File: src/rtl/fetch_pkg.sv
// fetch_pkg: shared fetch-stage state encoding and default PC increment.
package fetch_pkg;
    typedef enum logic [1:0] {FETCH, HOLD, SQUASH} fetch_state_t;
    localparam int DEFAULT_PC_STEP = 4;
endpackage

File: src/rtl/fetch_hold_reg.sv
// fetch_hold_reg: enable-loaded holding copy of the fetched instruction and its incremented PC.
// Ports: clk, reset (sync, active-high clear), load (capture enable),
//        inst/pc_inc (values to capture), hold_inst/hold_pc_inc (held values).
module fetch_hold_reg #(
    parameter int DATA_BIT_WIDTH = 32
) (
    input  logic                      clk,
    input  logic                      reset,
    input  logic                      load,
    input  logic [DATA_BIT_WIDTH-1:0] inst,
    input  logic [DATA_BIT_WIDTH-1:0] pc_inc,
    output logic [DATA_BIT_WIDTH-1:0] hold_inst,
    output logic [DATA_BIT_WIDTH-1:0] hold_pc_inc
);
    always_ff @(posedge clk) begin
        if (reset) begin
            hold_inst   <= '0;
            hold_pc_inc <= '0;
        end else if (load) begin
            hold_inst   <= inst;
            hold_pc_inc <= pc_inc;
        end
    end
endmodule

File: src/rtl/if_fetch_unit.sv
// if_fetch_unit: instruction-fetch stage owning the PC and a variable-latency imem req/ack port.
// Ports: clk, reset (sync, active-high); stall, redirect, redirectTarget from the pipeline;
//        imemReq/imemAddr out and imemAck/imemData in for instruction memory;
//        instValid/pcIncrementedOut/instOut toward the IF/ID latch (zeros when invalid).
module if_fetch_unit
    import fetch_pkg::*;
#(
    parameter int                        DATA_BIT_WIDTH = 32,
    parameter logic [DATA_BIT_WIDTH-1:0] RESET_VALUE    = '0,
    parameter int                        PC_STEP        = DEFAULT_PC_STEP
) (
    input  logic                      clk,
    input  logic                      reset,
    input  logic                      stall,
    input  logic                      redirect,
    input  logic [DATA_BIT_WIDTH-1:0] redirectTarget,
    output logic                      imemReq,
    output logic [DATA_BIT_WIDTH-1:0] imemAddr,
    input  logic                      imemAck,
    input  logic [DATA_BIT_WIDTH-1:0] imemData,
    output logic                      instValid,
    output logic [DATA_BIT_WIDTH-1:0] pcIncrementedOut,
    output logic [DATA_BIT_WIDTH-1:0] instOut
);
    localparam logic [DATA_BIT_WIDTH-1:0] STEP = DATA_BIT_WIDTH'(PC_STEP);

    fetch_state_t              state;
    logic [DATA_BIT_WIDTH-1:0] pc;
    logic [DATA_BIT_WIDTH-1:0] req_addr;
    logic [DATA_BIT_WIDTH-1:0] req_next;
    logic [DATA_BIT_WIDTH-1:0] hold_inst;
    logic [DATA_BIT_WIDTH-1:0] hold_pc_inc;
    logic                      fetch_ok;
    logic                      in_hold;

    assign req_next = req_addr + STEP;
    assign in_hold  = state == HOLD;
    // A live fetch completes only on an unsquashed ack while requesting.
    assign fetch_ok = state == FETCH && imemAck && !redirect;

    fetch_hold_reg #(.DATA_BIT_WIDTH(DATA_BIT_WIDTH)) u_hold (
        .clk        (clk),
        .reset      (reset),
        .load       (fetch_ok && stall),
        .inst       (imemData),
        .pc_inc     (req_next),
        .hold_inst  (hold_inst),
        .hold_pc_inc(hold_pc_inc)
    );

    always_comb begin
        imemReq          = !in_hold;
        imemAddr         = req_addr;
        instValid        = fetch_ok || (in_hold && !redirect);
        instOut          = !instValid ? '0 : in_hold ? hold_inst : imemData;
        pcIncrementedOut = !instValid ? '0 : in_hold ? hold_pc_inc : req_next;
    end

    always_ff @(posedge clk) begin
        if (reset) begin
            state    <= FETCH;
            pc       <= RESET_VALUE;
            req_addr <= RESET_VALUE;
        end else begin
            case (state)
                FETCH: begin
                    if (redirect) begin
                        pc <= redirectTarget;
                        if (imemAck) req_addr <= redirectTarget;
                        else state <= SQUASH;
                    end else if (imemAck) begin
                        if (stall) begin
                            state <= HOLD;
                        end else begin
                            pc       <= req_next;
                            req_addr <= req_next;
                        end
                    end
                end
                HOLD: begin
                    if (redirect || !stall) begin
                        pc       <= redirect ? redirectTarget : req_next;
                        req_addr <= redirect ? redirectTarget : req_next;
                        state    <= FETCH;
                    end
                end
                default: begin
                    // A redirect landing on the drain ack must still win over the older target.
                    if (redirect) pc <= redirectTarget;
                    if (imemAck) begin
                        req_addr <= redirect ? redirectTarget : pc;
                        state    <= FETCH;
                    end
                end
            endcase
        end
    end
endmodule

File: config.mk
export PLATFORM = ihp-sg13g2
export DESIGN_NAME = if_fetch_unit
export DESIGN_NICKNAME = d
export VERILOG_FILES = /design/src/rtl/fetch_pkg.sv /design/src/rtl/fetch_hold_reg.sv /design/src/rtl/if_fetch_unit.sv
export SDC_FILE = /design/constraint.sdc
export NUM_CORES = 1
export LEC_CHECK = 0
export BUFFER_PORTS_ARGS = -buffer_cell sg13g2_buf_4
export CAP_MARGIN = 10
export CORE_MARGIN = 24
export CORE_UTILIZATION = 45
export DETAILED_ROUTE_END_ITERATION = 7
export GPL_ROUTABILITY_DRIVEN = 1
export GPL_TIMING_DRIVEN = 0
export PLACE_DENSITY = 0.7
export SLEW_MARGIN = 30
export SYNTH_ARGS = -nofsm -noshare
export SYNTH_HDL_FRONTEND = slang
export SYNTH_SLANG_ARGS = --single-unit
File: constraint.sdc
create_clock -name clk -period 1.5 [get_ports clk]
set_input_delay 0.375 -clock clk [delete_from_list [all_inputs] [get_ports clk]]
set_output_delay 0.375 -clock clk [all_outputs]
set_load 0.01 [all_outputs]
==> flow_summary.ini, run 1 <==
[outcome]
status = complete, but fails checks
violations = max-fanout violations, negative setup slack

[setup_path]
end_kind = output pin
critical_path.max_stage_delay_ps = 260
crit_type = flip-flop to output pin
cp_max_fo = 7
cp.buffers_inverters = 3
crit_family = simple AND/OR/NAND/NOR gates
start_kind = flip-flop
cp_cell_sequence = and4_2, and4_2, buf_8, nand4_1, xor2_1, buf_2, a21oi_2, buf_8
rr_startpoint = imemAddr[4]$_SDFFE_PP0P_
cpMaxStageDelayCell = dfrbpq_1
worst-r2r-cell-count = 19
rrSetupSlack_ps = -460
cp_data_arrival_time_ps = 1810
r2r-end = imemAddr[10]$_SDFFE_PP0P_
crit_required_ps = 1120

[synth]
yosysWarnings = 1
syn_inst = 1095
netlist_area_sq_um = 15050
synth_commonest_cells = nand2_1 (196), a21oi_1 (154), dfrbpq_1 (130)
synth.area.top_cells = dfrbpq_1 (42%), nand2_1 (9.5%), a21oi_1 (9.3%), o21ai_1 (6.1%), nor2_1 (5.1%)
synthFlopType = dfrbpq_1
synthMostInstantiatedCell = nand2_1
synth_cell_types = 35
yosysTopAreaCell = dfrbpq_1
synth_seq_cells = 130
seq_area_frac_synth_pct = 42.31
avgSynthCellArea_sq_um = 13.75
synth_top_area_share_pct = 42.31

[grt]
grt_antenna_before_repair = 0
track_usage_pct = 13.63
grt_overflow = 0
grt_pass1_wl_mm = 81.94
grt_pass1_vias = 10416
grt_max_degree = 17

[timing]
worst_pin_slew_ps = 290.7
setup_viol = 111
fmax_mhz = 456.9
fin_ws_ps = -688.6
fin_crit_ps = 2189
post-route-period-util_pct = 145.9
tns_ps = -28390
relSlewSlack_pct = 88.41
hold_viol_final = 0
finClkSkew_ps = 10.16
drv_fanout = 1
rsz0062_at_grt = yes
whs_ps = 185.5
drv_slew = 0

[placement]
gp_congestion = 0.5668
io_buffers = 164
dpl.hpwl_mm = 37.93
dpl-instance-area_sq_um = 19060

[layout]
antenna_cells = 0
final_cell_area_sq_um = 25130
finish.utilization_pct = 77.34
layout-drive-gt1-share_pct = 33.04
multi_input_area_sq_um = 8163
seq_area_sq_um = 6408
nFillCells = 1271
areaGrowthSynthToFinish_pct = 66.95
nNetsFinal = 1751

[min_path]
hold_path_end = u_hold.hold_inst[17]$_SDFFE_PP0P_
hold_start = imemData[17]
hold_class = input port to flip-flop
hold_path_depth = 3

[die]
taps = 0
die_y_um = 230.9
initial_core_util_pct = 46.33
die-area_sq_um = 53310
core_sq_um = 32490
fp-row-count = 47
fp.dieW_um = 230.9
io_pins = 167

[clock_network]
tritoncts.num_buffers = 49
cts.path.max_buffers = 3
cts-root-buf = buf_8
path_clk_slew_ps = 30
cts_num_sinks = 130
cts_tree = built
insertion_delay_ps = 380
htree_levels = 5

[run]
drv_cap = 0

[routing]
drc = 0
ant_nets = 0
route.final.wire_length_mm = 60.33
routedWlPerCell_um = 35.78
initialDrtViolationCount = 1022
via_count = 11143
dr.pass1.iters = 4
routed_via_density = 6.609

[pwr]
ir_worst_vdd_uv = 12350
finalPower_mw = 11.53
p_per_area_nw_per_um2 = 458.9
leakage_nw = 739.5
[cells by family (layout without fill, tap and decap cells)]
logic type / after synthesis / count (layout) / synth area share [%]
buffers and inverters: 151 / 613 / 8.305
other: 1 / 130 / 0.04822
flip-flops: 130 / 130 / 42.31
multiplexers: 10 / 10 / 1.205
XOR/XNOR: 27 / 27 / 2.604
AO/OA/AOI/OAI: 290 / 290 / 18.39
AND/OR/NAND/NOR: 486 / 486 / 27.13
[routing by layer]
metal | vias to the layer above | wire (um) | track usage, % | share of wire, %
Metal3 | 934 | 24560 | 20.43 | 41
Metal2 | 5284 | 27690 | 33.76 | 46
Metal5 | - | 244 | 0 | 0.40
Metal1 | 4893 | - | - | -
Metal4 | 32 | 7838 | 1.988 | 13
[power breakdown]
part	switching (mW)	total, mW	internal (mW)
sequential	0.112	5.07	4.96
clock	1.44	4.63	3.19
combinational	0.956	1.83	0.872
[cell usage in the layout (no fill, tap or decap), types with 6 or more instances in the layout]
cell type,n
buf_1,204
nand2_1,155
buf_4,139
tiehi,130
buf_8,117
dfrbpq_1,108
o21ai_1,102
a21oi_1,98
nor2_1,84
buf_2,58
buf_16,57
a21oi_2,56
nor3_1,43
nand2_2,42
inv_1,34
nand3_1,28
nor2_2,25
nor3_2,24
dfrbpq_2,22
nand4_1,20
xnor2_1,19
a221oi_1,15
and2_1,14
a21o_1,12
and3_1,10
mux2_1,9
and4_1,8
xor2_1,8
a22oi_1,7
nor4_2,6
[worst register-to-register path, stage by stage, from the launching register on]
cell and delay, ps:
dfrbpq_2 210, and4_1 190, buf_8 100, buf_16 70, buf_16 70, and4_1 160, buf_2 90, buf_1 60
buf_1 70, buf_1 70, buf_1 70, buf_1 60, buf_1 70, buf_1 60, buf_1 70, buf_1 70
buf_2 80, nor2_2 40, nor3_2 110, a21oi_1 100
[state kept, by name, summed over array words and instances, names as in the netlist]
name                flops
u_hold.hold_pc_inc     32
pc                     32
imemAddr               32
state                   2
u_hold.hold_inst       32
[metrics by stage]
step                std cells  setup slack (ps)
finish                   1686            -688.6
global route             1686            -773.8
CTS                      1703            -634.6
detailed placement       1472            -659.9
global placement         1388            -432.8
floorplan                1224            -35.00
[layout make-up]
| cell class | count | share of cell area (%) |
|---|---|---|
| multi-input cells | 813 | 32.48 |
| clock buffers | 53 | 6.101 |
| clock inverters | 2 | 0.04332 |
| inverters | 36 | 0.9314 |
| tie cells | 130 | 3.755 |
| repair buffers | 421 | 25.14 |
| plain buffers | 101 | 6.043 |
| flip-flops and latches | 130 | 25.50 |
[how the worst max path moves through the flow]
stage                         startpoint                   end  slack [ps]  cells past startpoint
2_1_floorplan                    imemAck  pcIncrementedOut[11]         -30                      7
3_3_place_gp                     imemAck  pcIncrementedOut[14]        -430                      8
3_5_place_dp    imemAddr[2]$_SDFFE_PP0P_  pcIncrementedOut[14]        -660                     11
4_1_cts         imemAddr[2]$_SDFFE_PP0P_  pcIncrementedOut[20]        -630                     10
5_1_grt         imemAddr[3]$_SDFFE_PP0P_  pcIncrementedOut[31]        -770                      9
6_report       imemAddr[13]$_SDFFE_PP0P_  pcIncrementedOut[20]        -690                      8
[repair_timing]
item | 4_1_cts | 5_1_grt
hold endpoints to repair | 0 | 0
setup buffers | 209 | 84
endpoints found under the setup margin | 162 | 172
hold buffers | 0 | 0
pin swaps | 79 | 91
resized for setup | 313 | 197
Power figures use the tool's default switching activity.
==> run 2, diff against run 1 <==
--- a/config.mk
+++ b/config.mk
@@ -5,6 +5,7 @@
 export SDC_FILE = /design/constraint.sdc
 export NUM_CORES = 1
 export LEC_CHECK = 0
+export ABC_AREA = 1
 export BUFFER_PORTS_ARGS = -buffer_cell sg13g2_buf_4
 export CAP_MARGIN = 10
 export CORE_MARGIN = 24
@@ -12,7 +13,8 @@
 export DETAILED_ROUTE_END_ITERATION = 7
 export GPL_ROUTABILITY_DRIVEN = 1
 export GPL_TIMING_DRIVEN = 0
-export PLACE_DENSITY = 0.7
+export PLACE_DENSITY = 0.71
+export SETUP_SLACK_MARGIN = 0.3
 export SLEW_MARGIN = 30
 export SYNTH_ARGS = -nofsm -noshare
 export SYNTH_HDL_FRONTEND = slang
==> run 2 against run 1 <==
The run still ends with max-fanout violations, negative setup slack unresolved. Clock skew fell by 2.5 ps. Critical endpoint is now pcIncrementedOut[8]. Largest cell class is now non-clock buffers. Final cell count fell by 12%. Via count fell by 18%. Worst setup slack got worse by 1300 ps.
==> flow_summary.ini, run 2 <==
[outcome]
status = complete, but fails checks
violations = max-fanout violations, negative setup slack

[synth]
synth_commonest_cells = o21ai_1 (195), a21oi_1 (193), dfrbpq_1 (130)
yosysTopAreaCell = dfrbpq_1
synth.area.top_cells = dfrbpq_1 (50%), o21ai_1 (14%), a21oi_1 (14%), buf_1 (4.2%), inv_1 (3.6%)
synth_seq_cells = 130
avgSynthCellArea_sq_um = 14.71
synthMostInstantiatedCell = o21ai_1
synth_top_area_share_pct = 50.00
yosysWarnings = 1
netlist_area_sq_um = 12740
synthFlopType = dfrbpq_1
seq_area_frac_synth_pct = 50.00
syn_inst = 866
synth_cell_types = 24

[routing]
routedWlPerCell_um = 32.10
drc = 0
routed_via_density = 6.163
initialDrtViolationCount = 903
dr.pass1.iters = 5
route.final.wire_length_mm = 47.73
ant_nets = 0
via_count = 9165

[timing]
worst_pin_slew_ps = 290.2
relSlewSlack_pct = 88.43
rsz0062_at_grt = yes
hold_viol_final = 0
drv_slew = 0
setup_viol = 154
drv_fanout = 1
fin_crit_ps = 3445
finClkSkew_ps = 7.658
fmax_mhz = 290.2
fin_ws_ps = -1945
post-route-period-util_pct = 229.7

[die]
die_y_um = 216.2
die-area_sq_um = 46760
fp.dieW_um = 216.2
initial_core_util_pct = 46.64
taps = 0
fp-row-count = 43
core_sq_um = 27310
io_pins = 167

[grt]
grt_max_degree = 17
grt_antenna_before_repair = 0
grt_pass1_vias = 8288
track_usage_pct = 11.53
grt_overflow = 0
grt_pass1_wl_mm = 61.50

[setup_path]
crit_required_ps = 1120
cp_max_fo = 3
crit_type = flip-flop to output pin
start_kind = flip-flop
end_kind = output pin
critical_path.max_stage_delay_ps = 200
cp_data_arrival_time_ps = 3070
crit_top_cell = buf_2
cpMaxStageDelayCell = dfrbpq_2

[layout]
antenna_cells = 0
final_cell_mix = o21ai_1 (195), buf_1 (171), buf_8 (139), tiehi (130), dfrbpq_1 (125)
nFillCells = 888
areaGrowthSynthToFinish_pct = 80.66
nNetsFinal = 1555
finish.utilization_pct = 84.27
final_common_cell = o21ai_1
layout-drive-gt1-share_pct = 37.53

[clock_network]
htree_levels = 5
cts-root-buf = buf_8
cts_tree = built
cts_num_sinks = 130
tritoncts.num_buffers = 49
cts.path.max_buffers = 3
path_clk_slew_ps = 30
insertion_delay_ps = 370

[pwr]
ir_worst_vdd_uv = 8666
finalPower_mw = 12.04
p_per_area_nw_per_um2 = 523.4
leakage_nw = 558.6

[placement]
io_buffers = 164
gp_congestion = 0.5565
dpl.hpwl_mm = 29.43

[min_path]
hold_class = input port to flip-flop

[run]
drv_cap = 0
==> run 2: worst max-delay path: cells and delay by family (launching register included) <==
kind,cells,cell delay [ps]
xor+xnor,1,130
buf+inv,26,1970
simple gates,4,340
flops,1,200
compound gates,1,100
==> run 2: per-stage QoR <==
step	TNS, ps	setup WS, ps	hold WS [ps]	cell area (sq um)	cells
floorplan	-35430	-1062	281.3	14240	995
global placement	-85240	-1814	295.4	16620	1159
detailed placement	-122210	-1868	297.6	17120	1228
CTS	-91100	-1551	174.3	20740	1415
global route	-149250	-2098	181.1	23010	1487
finish	-124700	-1945	205.8	23010	1487
==> run 2: power breakdown <==
part / internal [mW] / switching, mW / total [mW]
registers: 5.08 / 0.160 / 5.24
clock network: 3.17 / 1.38 / 4.55
logic: 1.16 / 1.09 / 2.25
total: 9.41 / 2.63 / 12.0
==> run 2: area by class of cell <==
cell class,count,area (sq um),share of cell area (%)
Buffer,75,1188,5.165
Clock buffer,50,1511,6.568
Sequential cell,130,6378,27.72
Multi-Input combinational cell,576,5946,25.84
Timing Repair Buffer,440,6508,28.28
Inverter,84,524.4,2.279
Tie cell,130,943.5,4.100
Clock inverter,2,10.89,0.04731
==> run 2: kinds of logic (layout without fill, tap and decap cells) <==
logic type      count (synthesis)  in the layout  synth area share [%]
compound gates                404            404                 29.29
xor+xnor                       21             21                 2.393
buf+inv                       159            651                 8.006
flops                         130            130                 50.00
other cells                     1            130               0.05698
simple gates                  151            151                 10.26
==> run 2: path summary, 6_finish.rpt <==
kind	slack, ps	end	from	cells after the start
setup / recovery	-1950	pcIncrementedOut[8]	imemAddr[2]$_SDFFE_PP0P_	32
hold / removal	210	u_hold.hold_inst[27]$_SDFFE_PP0P_	imemData[27]	3
setup reg to reg	-1770	u_hold.hold_pc_inc[31]$_SDFFE_PP0P_	imemAddr[2]$_SDFFE_PP0P_	31
hold reg to reg	320	u_hold.hold_pc_inc[3]$_SDFFE_PP0P_	u_hold.hold_pc_inc[3]$_SDFFE_PP0P_	2
==> run 2: layer usage <==
| metal | vias up | wire length, um | track usage [%] |
|---|---|---|---|
| Metal5 | - | 7 | 0 |
| Metal4 | 6 | 5056 | 0.3506 |
| Metal3 | 656 | 19200 | 17.78 |
| Metal2 | 4312 | 23470 | 29.25 |
| Metal1 | 4191 | - | - |
==> run 2: repair_timing <==
action / in CTS / in global routing
setup buffers: 135 / 72
endpoints found under the hold margin: 0 / 0
pin swaps: 29 / 45
resized for setup: 180 / 267
endpoints found under the setup margin: 194 / 197
hold buffers: 0 / 0
==> run 3, diff against run 2 <==
--- a/config.mk
+++ b/config.mk
@@ -11,9 +11,9 @@
 export CORE_MARGIN = 24
 export CORE_UTILIZATION = 45
 export DETAILED_ROUTE_END_ITERATION = 7
-export GPL_ROUTABILITY_DRIVEN = 1
 export GPL_TIMING_DRIVEN = 0
 export PLACE_DENSITY = 0.71
+export RECOVER_POWER = 25
 export SETUP_SLACK_MARGIN = 0.3
 export SLEW_MARGIN = 30
 export SYNTH_ARGS = -nofsm -noshare
==> constraint.sdc (replaced) <==
create_clock -name clk -period 3 [get_ports clk]
set_input_delay 0.75 -clock clk [delete_from_list [all_inputs] [get_ports clk]]
set_output_delay 0.75 -clock clk [all_outputs]
set_load 0.01 [all_outputs]
==> run 3 against run 2 <==
The flow still finishes with violations (max-fanout violations, negative setup slack). Largest power group unchanged. Core utilization is 9.2 points lower. Count of clock-buffer cells in the layout stayed put. Sequential share of layout area is 3.4 points higher. Sequential cell count stayed put. Via count is 4.2% lower. Non-clock buffer count stayed put.
==> flow_summary.ini, run 3 (synthesized netlist as in run 2, its figures left out) <==
[timing]
drv_slew = 0
rsz0062_at_grt = yes
post-route-period-util_pct = 131.3
finClkSkew_ps = 6.694
drv_fanout = 1
relSlewSlack_pct = 88.80
setup_viol = 38
fmax_mhz = 253.9
fin_ws_ps = -938.3
hold_viol_final = 0
worst_pin_slew_ps = 280.8
fin_crit_ps = 3938

[clock_network]
path_clk_slew_ps = 30
cts-root-buf = buf_8
insertion_delay_ps = 370
cts.path.max_buffers = 3
cts_num_sinks = 130
htree_levels = 5
ctsHoldBuffers = 0
cts_tree = built
tritoncts.num_buffers = 49

[run]
drv_cap = 0

[layout]
final_cell_mix = buf_1 (264), o21ai_1 (195), a21oi_1 (160), buf_4 (153), tiehi (130)
seq_area_sq_um = 6374
layout-drive-gt1-share_pct = 26.16
areaGrowthSynthToFinish_pct = 60.84
final_common_cell = buf_1
final_cell_area_sq_um = 20490
multi_input_area_sq_um = 5596
antenna_cells = 0
nFillCells = 1175
nNetsFinal = 1555

[setup_path]
crit_type = flip-flop to flip-flop
end_kind = flip-flop
cpMaxStageDelayCell = dfrbpq_1
critical_path.max_stage_delay_ps = 230
crit_top_cell = buf_1
cp_max_fo = 4
start_kind = flip-flop
crit_required_ps = 3240
cp_data_arrival_time_ps = 4180

[die]
fp.dieW_um = 216.2
core_sq_um = 27310
taps = 0
fp-row-count = 43
die-area_sq_um = 46760
initial_core_util_pct = 46.64
die_y_um = 216.2
io_pins = 167

[min_path]
hold_class = flip-flop to flip-flop

[routing]
wl_metal4_mm = 3.529
ant_nets = 0
routed_via_density = 5.902
route.metal3.wl_mm = 18.23
drc = 0
drt-metal2-wl_mm = 21.36
routedWlPerCell_um = 29.03
route.final.wire_length_mm = 43.17
via_count = 8776
dr.pass1.iters = 5
initialDrtViolationCount = 829

[placement]
dpl-instance-area_sq_um = 16580
dpl.hpwl_mm = 29.28
io_buffers = 164
gp_congestion = 0.5205
post-place-ws_ps = -739.3

[grt]
grt_pass1_vias = 8358
grt_use_metal3_pct = 17.88
grt_max_degree = 17
track_usage_pct = 11.48
grt_pass1_wl_mm = 61.63
grt-busiest-layer = Metal2
grt_antenna_before_repair = 0
grt_overflow = 0
use_metal4_pct = 0.2584
grtUsagemetal2_pct = 28.97

[outcome]
status = complete, but fails checks
violations = max-fanout violations, negative setup slack

[pwr]
finalPower_mw = 5.707
p_per_area_nw_per_um2 = 278.6
leakage_nw = 615.5
ir_worst_vdd_uv = 5363
[run 3: cell types whose count changed in the layout (fill, tap and decap cells not counted), moves of 7 or more]
cell,delta
nor2_2,-7
nand2_2,-7
buf_1,+93
nor2_1,+7
a21oi_1,+53
buf_8,-70
buf_16,-31
a21oi_2,-53
buf_4,+30
buf_2,-22
nand2_1,+7
[run 3: report_power, final]
group / switching (mW) / total (mW) / internal [mW]
logic: 0.464 / 0.833 / 0.369
clock network: 0.672 / 2.26 / 1.58
registers: 0.0766 / 2.62 / 2.54
total: 1.21 / 5.71 / 4.49
[run 3: worst paths after layout]
path	slack, ps	start	cells past startpoint	end
setup reg to reg	-940	imemAddr[5]$_SDFFE_PP0P_	50	imemAddr[8]$_SDFFE_PP0P_
hold reg to reg	300	u_hold.hold_pc_inc[4]$_SDFFE_PP0P_	2	u_hold.hold_pc_inc[4]$_SDFFE_PP0P_
hold / removal	300	u_hold.hold_pc_inc[4]$_SDFFE_PP0P_	2	u_hold.hold_pc_inc[4]$_SDFFE_PP0P_
setup / recovery	-940	imemAddr[5]$_SDFFE_PP0P_	50	imemAddr[8]$_SDFFE_PP0P_
[run 3: metal layers]
| layer | up-vias | share of wire, % |
|---|---|---|
| Metal5 | - | 0.13 |
| Metal4 | 13 | 8.2 |
| Metal3 | 545 | 42 |
| Metal2 | 4039 | 49 |
| Metal1 | 4179 | - |
[run 3: layout make-up]
type | instances | share of cell area (%)
buffer | 75 | 2.887
clock buffer | 50 | 7.378
clock inverter | 2 | 0.05314
inverter | 84 | 2.444
multi-input combinational | 576 | 27.31
sequential | 130 | 31.11
tie | 130 | 4.605
timing repair buffer | 440 | 24.21
[run 3: critical path, delay by kind of cell (launching register included)]
kind                   cells  cell delay [ps]
AO/OA/AOI/OAI              1              110
AND/OR/NAND/NOR            5              390
XOR/XNOR                   1               90
flip-flops                 1              230
buffers and inverters     43             2970
[run 3: timing repair]
| item | CTS | global route |
|---|---|---|
| endpoints found under the setup margin | 80 | 108 |
| setup buffers | 165 | 42 |
| endpoints found under the hold margin | 0 | 0 |
| pin swaps | 16 | 18 |
| resized for setup | 91 | 112 |
[run 3: through the flow]
| step | hold slack (ps) | std cells | utilization (%) | TNS [ps] |
|---|---|---|---|---|
| 3_5_place_dp | 287.8 | 1228 | 60.70 | -8481 |
| 3_3_place_gp | 287.5 | 1159 | 58.87 | -3810 |
| 4_1_cts | 295.2 | 1445 | 72.14 | -12290 |
| 6_report | 297.4 | 1487 | 75.02 | -24020 |
| 5_1_grt | 316.6 | 1487 | 75.02 | -32840 |
| 2_1_floorplan | 269.2 | 995 | - | 0 |
